===== src/rtl/tdm_demux.sv =====
// -----------------------------------------------------------------------------
// tdm_demux
//
// Serial TDM frame demultiplexer. A frame is N_CH consecutive slots of W bits,
// each sent MSB first on din. A sync pulse marks the first bit of slot 0. Each
// completed slot is written to its own W-bit slice of ch_data and announced
// with a one-cycle ch_valid pulse. frame_done pulses when the last slot lands.
// A sync seen inside a frame flags sync_err and restarts the frame on that bit.
//
// Ports
//   clk         in   1        single clock, rising edge
//   rst         in   1        synchronous active-high reset
//   din         in   1        serial data bit, MSB of each slot first
//   din_en      in   1        din/sync qualifier; when low nothing advances
//   sync        in   1        first bit of slot 0 (qualified by din_en)
//   ch_data     out  N_CH*W   per-channel words, channel k at [k*W +: W]
//   ch_valid    out  N_CH     one-cycle pulse when a channel slice updates
//   frame_done  out  1        one-cycle pulse when slot N_CH-1 completes
//   sync_err    out  1        one-cycle pulse on a sync seen mid-frame
//   busy        out  1        high while a frame is being collected
// -----------------------------------------------------------------------------
module tdm_demux #(
    parameter int N_CH = 4,
    parameter int W    = 8
) (
    input  logic              clk,
    input  logic              rst,
    input  logic              din,
    input  logic              din_en,
    input  logic              sync,
    output logic [N_CH*W-1:0] ch_data,
    output logic [N_CH-1:0]   ch_valid,
    output logic              frame_done,
    output logic              sync_err,
    output logic              busy
);

    localparam int BW = $clog2(W + 1);
    localparam int CW = $clog2(N_CH);
    // Only the first W-1 bits of a slot need storing; the W-th bit comes
    // straight from din on the cycle the word is written out.
    localparam int SW = W - 1;

    localparam logic [0:0] IDLE = 1'b0;
    localparam logic [0:0] RECV = 1'b1;

    logic [0:0]    state;
    logic [BW-1:0] bit_cnt;
    logic [CW-1:0] ch_cnt;
    logic [SW-1:0] shreg;
    logic          last_bit;
    logic          last_slot;

    function automatic logic [W-1:0] assemble(input logic [SW-1:0] sr, input logic b);
        return {sr, b};
    endfunction

    assign last_bit  = (bit_cnt == BW'(W - 1));
    assign last_slot = (ch_cnt == CW'(N_CH - 1));
    assign busy      = (state == RECV);

    always_ff @(posedge clk) begin
        if (rst) begin
            state      <= IDLE;
            bit_cnt    <= '0;
            ch_cnt     <= '0;
            shreg      <= '0;
            ch_data    <= '0;
            ch_valid   <= '0;
            frame_done <= 1'b0;
            sync_err   <= 1'b0;
        end else begin
            ch_valid   <= '0;
            frame_done <= 1'b0;
            sync_err   <= 1'b0;
            if (din_en) begin
                case (state)
                    IDLE: begin
                        if (sync) begin
                            state   <= RECV;
                            shreg   <= SW'(din);
                            bit_cnt <= BW'(1);
                            ch_cnt  <= '0;
                        end
                    end
                    RECV: begin
                        if (sync) begin
                            // Sync wins even on the frame's final bit: the
                            // partial slot is dropped, earlier slices are kept.
                            sync_err <= 1'b1;
                            shreg    <= SW'(din);
                            bit_cnt  <= BW'(1);
                            ch_cnt   <= '0;
                        end else if (last_bit) begin
                            for (int k = 0; k < N_CH; k++) begin
                                if (ch_cnt == CW'(k)) begin
                                    ch_data[k*W +: W] <= assemble(shreg, din);
                                    ch_valid[k]       <= 1'b1;
                                end
                            end
                            bit_cnt <= '0;
                            if (last_slot) begin
                                ch_cnt     <= '0;
                                frame_done <= 1'b1;
                                state      <= IDLE;
                            end else begin
                                ch_cnt <= ch_cnt + CW'(1);
                            end
                        end else begin
                            shreg   <= SW'(assemble(shreg, din));
                            bit_cnt <= bit_cnt + BW'(1);
                        end
                    end
                    default: state <= IDLE;
                endcase
            end
        end
    end

endmodule


===== config.mk =====
export PLATFORM = ihp-sg13g2
export DESIGN_NAME = tdm_demux
export DESIGN_NICKNAME = d
export VERILOG_FILES = /design/src/rtl/tdm_demux.sv
export SDC_FILE = /design/constraint.sdc
export NUM_CORES = 1
export LEC_CHECK = 0
export BUFFER_PORTS_ARGS = -buffer_cell sg13g2_buf_2
export CAP_MARGIN = 20
export CORE_MARGIN = 22
export CORE_UTILIZATION = 30
export DETAILED_ROUTE_END_ITERATION = 7
export HOLD_SLACK_MARGIN = 0.12
export PLACE_DENSITY = 0.53
export SLEW_MARGIN = 20
export SYNTH_ARGS = -nofsm -noshare
export SYNTH_HDL_FRONTEND = slang
export SYNTH_SLANG_ARGS = --single-unit
export TNS_END_PERCENT = 100

===== constraint.sdc =====
create_clock -name clk -period 1.2 [get_ports clk]
set_clock_uncertainty 0.15 [all_clocks]
set_input_delay 0.12 -clock clk [delete_from_list [all_inputs] [get_ports clk]]
set_output_delay 0.12 -clock clk [all_outputs]
set_load 0.02 [all_outputs]

* Word-level counts from Yosys, hierarchy flattened
Index checks and enable logic that the tools add are counted.
W data, S select, Z words.
** Storage, ports and cells
- Register bits :: 52
- Latch bits :: 0
- RAM bits :: 0
- Memory bits (read-only) :: 0
- Input bits :: 5
- Output and inout port bits :: 39
- Memories kept :: 0
** Operators by class
- $add $sub $neg :: 2
- $mul :: 0
- Div/mod/pow operators :: 0
- Magnitude comparators :: 0
- Equal/unequal tests :: 7
- Shift-type cells :: 0
- Multiplexer cells :: 22
- Bitwise gates (word level) :: 4
- Reductions and logical operators :: 10
** Operator list (number)
- $mux W7 :: 3
- $reduce_and A5 Y1 :: 4
- $pmux W7 S2 :: 1
- $mux W4 :: 3
- $mux W1 :: 8
- $mux W2 :: 4
- $pmux W4 S2 :: 1
- $reduce_and A3 Y1 :: 2
- $reduce_or A5 Y1 :: 1
- $add A4 B1 Y4 const B :: 1
- $eq A2 B2 Y1 const B :: 2
- $eq A4 B3 Y1 const B :: 1
- $not A1 Y1 :: 4
- $pmux W2 S2 :: 1
- $ne A3 B2 Y1 const B :: 1
- $ne A3 B3 Y1 const B :: 1
- $reduce_or A3 Y1 :: 1
- $add A2 B1 Y2 const B :: 1
- $eq A2 B1 Y1 const B :: 1
- $logic_not A2 Y1 :: 1
- $ne A2 B2 Y1 const B :: 1
- $pmux W1 S2 :: 1
- $reduce_and A2 Y1 :: 1

* Depth between registers and ports, before layout
Gate-level depths: netlist of the first run.
- Word-level depth :: 5
- Gate-level depth with buffers :: 7
- Mapped depth without buffers :: 4

* Worst setup path after synthesis of the first run
OpenSTA, ideal clock, no wires.
- Path type :: register to register
- Start :: register state (netlist: busy)
- End :: register ch_data[27]
- Setup time :: 0.126 ns
- Arrival time :: 0.978 ns
- Data required time :: 0.924 ns
- Path slack :: -0.054 ns
- Stages on the path, launching flop included :: 6
- Cell sequence :: dfrbpq_1 nand3_1 nor4_2 buf_8 nand2b_1 a21oi_1
** Between the ends
- Longest elaborated chain between the ends :: 1
** Ends and longest elaborated chain
- start: declaration :: line 47 : logic [0:0] state;
- start signal: assignment :: line 64 : state <= IDLE;
- start signal: assignment :: line 80 : state <= RECV;
- start signal: assignment :: line 105 : state <= IDLE;
- $reduce_and A5 Y1 (no line)
- end signal: indexed assignment :: line 97 : ch_data[k*W +: W] <= assemble(shreg, din);
- end: declaration :: line 31 : output logic [N_CH*W-1:0] ch_data,
Every way passes these cells.
A chain may end at the register's enable or synchronous reset.

* Worst setup path after layout of the first run
- Start :: register state (netlist: busy)
- End :: register ch_data[28]
Same word-level chain as after synthesis.

==> summary.txt, run 1 <==
DR vias = 1959
Run status = finished with violations
Fmax achieved = 830 MHz
Hold Path Sink = ch_valid[0]$_SDFF_PP0_
Inst Count DP = 346
Max cap viols = 0
I/O pin total = 44
Pwr Total = 0.00311 W
Worst-Skew Late Latency = 250 ps
Core area = 14000 um2
Slew Limit Fails = 0
Setup TNS = -7.84 ps
Initial antenna violation count = 0
Fin crit share = 100%
Critical path capture point type = flip-flop
Clock Tree Buf Depth = 2
Final non-filler cell total = 381
DIE WIDTH = 164 um
Worst r2r dst = ch_data[28]$_SDFFE_PP0P_
Grt total ovfl = 0
CP peak stage delay = 200 ps
Layer with the highest usage = Metal2
1st-iter DRT viols = 57
CP delay by family, top = simple AND/OR/NAND/NOR gates
RSZ-0062 raised after global routing = yes
Hold Crit Class = in -> reg
Critical R2R Launch = busy$_SDFFE_PP0P_
Area growth syn-to-layout = 33.5%
Reg2Reg Depth = 6
Clock period minus worst slack = 1200 ps
Cells along the critical path = nand3_1 > buf_2 > nor4_2 > buf_4 > nand2b_1 > a21oi_2
R2r setup slk = -4 ps
Sequential share of the synthesized area = 57.9%
WP data arrival = 1180 ps
CP max-delay cell = dfrbpq_2
Power per cell area = 539 nW/um2
Register area = 2510 um2
Remaining DRCs = 0
Hold-fix buffers, CTS = 8
Hold_sp = din_en
Max FO, Critical Path = 8
Fillers = 891
Crit start category = flip-flop
Worst Tran Pin Value = 233 ps
Hold slack = 72.7 ps
Failing checks = negative setup slack
GRT Metal4 Usage = 0%
Initial Util = 30.8%
Crit Path Category = reg -> reg
Synth cell types = 28
# setup viols final = 3
Leakage = 537 nW
Num rows = 31
Post-Synthesis Cells = 229
Tapcell count = 0
Worst VDD drop = 6.18 mV
Final hold vios = 0
Gp weighted congestion = 0.491
GRT Total Usage = 4.50%
Root buf cell = buf_4
Largest net degree at the start of global routing = 9
Die H = 164 um
Worst Hold Depth = 6
Ant diodes = 0
Number of synthesized register bits = 51
Rel. slew slack = 90.7%
Cell Area, Synth = 4310 um2
Fin worst setup slack = -4.18 ps
GR Util Metal2 = 10.9%
Req. time, crit path = 1180 ps
CTS H-tree lvls = 3
TritonCTS Buffers = 9
WP buf/inv = 2
Sink Count = 51
Antenna viol nets, final = 0
Clk pin slew, worst setup/hold paths = 50 ps
Final wirelength = 8.77 mm
Critical Path Source = busy$_SDFFE_PP0P_
Multi-input combinational cell area = 1690 um2
Pins over their fanout limit = 0
Drt first pass iters = 4
Vias in the first global route = 2081
Leading cell types in the layout, fill and taps excluded = tiehi (51), buf_2 (51), dfrbpq_1 (44)
IO Port Bufs = 43
Vias per inst = 5.14
Global-route wire length before repair = 13.1 mm
Metal3 GRT Util = 7.49%
HPWL after detailed placement = 6.66 mm
Total Die Area = 26900 um2
Final #Nets = 383
TritonCTS clock tree = built
Post-Syn Area per Cell = 18.8 um2
Routed wire length per instance = 23.0 um
Share of cells above drive strength 1 = 24.1%
Ys Warns = 1
==> worst max-delay path by stage <==
stage	endpoint	slack (ps)	depth (start not counted)
floorplan	ch_data[12]$_SDFFE_PP0P_	50	6
global placement	ch_data[28]$_SDFFE_PP0P_	-50	5
detailed placement	ch_data[28]$_SDFFE_PP0P_	-30	5
CTS	ch_data[19]$_SDFFE_PP0P_	-10	5
global route	ch_data[28]$_SDFFE_PP0P_	-90	6
finish	ch_data[28]$_SDFFE_PP0P_	-4	6
==> tightest hold or removal path, delay by kind of cell <==
kind          cells  cell delay, ps
buf+inv           2             150
simple gates      4             160
==> cell type report <==
type / instances / area share (%)
timing repair buffer: 104 / 17.4
clock buffer: 9 / 2.27
tie: 51 / 6.43
clock inverter: 5 / 0.473
sequential: 51 / 43.6
inverter: 5 / 0.473
multi-input combinational: 156 / 29.4
==> per-stage QoR <==
| step | setup WS, ps | utilization, % | cell area [um2] |
|---|---|---|---|
| final | -4.18 | 41.1 | 5760 |
| after global routing | -89.2 | 41.1 | 5760 |
| after CTS | -13.1 | 39.7 | 5560 |
| after detailed placement | -34.5 | 37.4 | 5240 |
| after global placement | -45.1 | 37.4 | 5240 |
| after floorplan | 48.3 | - | 4680 |
==> what timing repair did <==
| item | 4_1_cts | 5_1_grt |
|---|---|---|
| endpoints found under the setup margin | 14 | 39 |
| pin swaps | 2 | 8 |
| endpoints found under the hold margin | 26 | 1 |
| gates resized for setup | 5 | 24 |
| gates cloned | 0 | 0 |
| setup buffers | 2 | 11 |
==> where the power goes <==
part / switching, W / total [W] / internal, W
Clock: 0.000390 / 0.000680 / 0.000289
Combinational: 0.0000732 / 0.000124 / 0.0000512
Sequential: 0.00000353 / 0.00230 / 0.00230
==> cells by family (layout without fill, tap and decap cells) <==
| group | after synthesis | count (layout) | synth area share (%) |
|---|---|---|---|
| other | 1 | 51 | 0.168 |
| muxes | 17 | 17 | 7.15 |
| AOI/OAI and AO/OA | 38 | 38 | 8.37 |
| buffers and inverters | 21 | 123 | 4.33 |
| and+or+nand+nor | 101 | 101 | 22.0 |
| DFF | 51 | 51 | 57.9 |
==> sequential cells by signal (all words and copies together), names as in the netlist <==
name,count
ch_data,32
shreg,7
bit_cnt,4
ch_valid,4
ch_cnt,2
busy,1
sync_err,1
==> per-layer routing <==
metal   share of wire [%]  wire, um  up-vias
Metal5               0.15        13        -
Metal3                 46      4010       27
Metal4                1.3       116        2
Metal2                 53      4630      852
Metal1                  -         -     1078
==> cells in the mapped netlist <==
cell type,instances,area [um2]
dfrbpq_1,51,2500
nor2b_1,25,227
nand2_1,19,138
mux2_1,17,308
a21oi_1,16,145
nand2b_1,16,145
o21ai_1,14,127
buf_1,9,65.3
nor3_1,8,72.6
a22oi_1,7,75.9
nand3b_1,7,88.9
nor2_1,7,50.8
nand3_1,6,54.4
inv_1,5,27.2
buf_2,3,27.2
buf_4,3,43.5
nor4_1,3,32.7
nand4_1,2,21.8
nor4_2,2,43.5
a21o_1,1,12.7
and2_1,1,9.07
and3_1,1,12.7
and4_1,1,14.5
buf_8,1,23.6
nand2b_2,1,14.5
or2_2,1,10.9
or4_1,1,14.5
tiehi,1,7.26
(Power assumes the default switching activity.)
==> run 2, diff against run 1 <==
- RECOVER_POWER: not set -> 25
==> summary.txt, run 2 (same netlist as run 1, synthesis figures left out) <==
I/O pin total = 44 (unchanged)
IO Port Bufs = 43 (unchanged)
TritonCTS clock tree = built
Pwr Total = 0.00310 W (about the same)
Crit Path Category = reg -> reg
RSZ-0062 raised after global routing = yes
Slew Limit Fails = 0 (unchanged)
Req. time, crit path = 1180 ps (about the same)
Metal2 Routed Length = 4.59 mm (-0.86%)
Initial antenna violation count = 0 (unchanged)
Vias per inst = 5.17 (+0.61%)
Critical path capture point type = flip-flop
Clock Tree Buf Depth = 2 (unchanged)
Total Die Area = 26900 um2 (unchanged)
Run status = finished with violations
Critical Path Source = busy$_SDFFE_PP0P_
Final wirelength = 8.76 mm (-0.10%)
Pins over their fanout limit = 0 (unchanged)
Rel. slew slack = 90.6% (-0.11 points)
Leading cell types in the layout, fill and taps excluded = buf_1 (54), tiehi (51), dfrbpq_1 (44)
GRT Total Usage = 4.50% (unchanged)
Most common cell after layout, fill and taps aside = buf_1
Max cap viols = 0 (unchanged)
1st-iter DRT viols = 61 (+7.0%)
Root buf cell = buf_4
Worst VDD drop = 5.95 mV (-3.7%)
Critical R2R Launch = busy$_SDFFE_PP0P_
Largest Register = ch_data
Vias in the first global route = 2081 (unchanged)
Max FFs per register = 32 (unchanged)
DIE WIDTH = 164 um (unchanged)
Hold Crit Class = in -> reg
Die H = 164 um (unchanged)
Worst-Skew Late Latency = 250 ps (about the same)
Instance area at placement = 5240 um2 (unchanged)
Leakage = 536 nW (about the same)
Max FO, Critical Path = 8 (unchanged)
Initial Util = 30.8% (unchanged)
HPWL after detailed placement = 6.66 mm (unchanged)
Grt total ovfl = 0 (unchanged)
Worst r2r dst = ch_data[28]$_SDFFE_PP0P_
Largest net degree at the start of global routing = 9 (unchanged)
DR vias = 1971 (+0.61%)
Tapcell count = 0 (unchanged)
Largest regs = ch_data: 32 flops, shreg: 7 flops
Crit path to = ch_data[28]$_SDFFE_PP0P_
CTS H-tree lvls = 3 (unchanged)
Gp weighted congestion = 0.491 (unchanged)
Power per cell area = 542 nW/um2 (+0.39%)
Drt first pass iters = 4 (unchanged)
# setup viols final = 4 (+1)
Area growth syn-to-layout = 32.9%
TritonCTS Buffers = 9 (unchanged)
Core area = 14000 um2 (unchanged)
Global-route wire length before repair = 13.1 mm (unchanged)
Clk pin slew, worst setup/hold paths = 50 ps (about the same)
Remaining DRCs = 0 (unchanged)
Routed wire length per instance = 23.0 um (-0.10%)
Clock period minus worst slack = 1210 ps (+0.967 ps)
WP data arrival = 1180 ps (about the same)
Wire length on Metal4 = 144 um (+24%)
Final hold vios = 0 (unchanged)
Failing checks = negative setup slack
Num rows = 31 (unchanged)
Final design area excluding fillers = 5730 um2 (-0.47%)
Worst Tran Pin Value = 235 ps (+2.75 ps)
Ant diodes = 0 (unchanged)
Fmax achieved = 830 MHz (about the same)
Sink Count = 51 (unchanged)
Crit start category = flip-flop
Metal3 Routed Length = 4.02 mm (+0.37%)
Final #Nets = 383 (unchanged)
Antenna viol nets, final = 0 (unchanged)
Fin worst setup slack = -5.14 ps (-0.967 ps)
Hold-fix buffers, CTS = 8 (unchanged)
Reg2Reg Depth = 6 (unchanged)
Fin crit share = 100% (about the same)
Share of cells above drive strength 1 = 20.2% (-3.9 points)
R2r setup slk = -5 ps (about the same)
## run 2: worst min-delay path by stage
stage | from | end | slack (ps) | cells past startpoint
after floorplan | din | ch_data[24]$_SDFFE_PP0P_ | 80 | 2
after global placement | ch_data[8]$_SDFFE_PP0P_ | ch_data[8]$_SDFFE_PP0P_ | 140 | 2
after detailed placement | ch_data[10]$_SDFFE_PP0P_ | ch_data[10]$_SDFFE_PP0P_ | 140 | 2
after CTS | din_en | ch_valid[0]$_SDFF_PP0_ | 9 | 5
after global routing | din_en | ch_valid[0]$_SDFF_PP0_ | 70 | 6
final | din_en | ch_valid[0]$_SDFF_PP0_ | 70 | 6
## run 2: per-layer routing
| metal | part of all wire [%] | GRT usage (%) | vias up |
|---|---|---|---|
| Metal1 | - | - | 1079 |
| Metal2 | 52 | 10.9 | 865 |
| Metal3 | 46 | 7.49 | 27 |
| Metal4 | 1.6 | 0 | 0 |
| Metal5 | 0 | 0 | - |
## run 2: report_power, final
group / switching, W / internal (W)
clock network: 0.000387 / 0.000289
registers: 0.00000353 / 0.00230
logic: 0.0000732 / 0.0000511
## run 2: worst max-delay path, stage by stage, from the launching register on
cell	delay [ps]
dfrbpq_2	200
nand3_1	120
buf_2	110
nor4_2	180
buf_4	180
nand2b_1	90
a21oi_2	60
## run 2: area by class of cell
type / count / area, um2
clock buffer: 9 / 131
clock inverter: 5 / 27.2
fill: 901 / 8270
inverter: 5 / 27.2
multi-input combinational: 156 / 1690
sequential: 51 / 2510
tie: 51 / 370
timing repair buffer: 104 / 973
## run 2: timing repair
| action | CTS | global route |
|---|---|---|
| pin swaps | 2 | 8 |
| resized for setup | 5 | 24 |
| setup buffers | 2 | 11 |
| endpoints found under the hold margin | 26 | 1 |
| endpoints found under the setup margin | 14 | 39 |
## run 2: stage by stage
step	hold WS, ps	setup slack [ps]	setup TNS [ps]	util (%)	cells
2_1_floorplan	75.8	48.3	0	-	279
3_3_place_gp	142	-45.1	-257	37.4	346
3_5_place_dp	144	-34.5	-96.9	37.4	346
4_1_cts	9.28	-13.1	-73.1	39.7	370
5_1_grt	70.5	-89.2	-1270	40.9	381
6_report	73.5	-5.14	-7.59	40.9	381
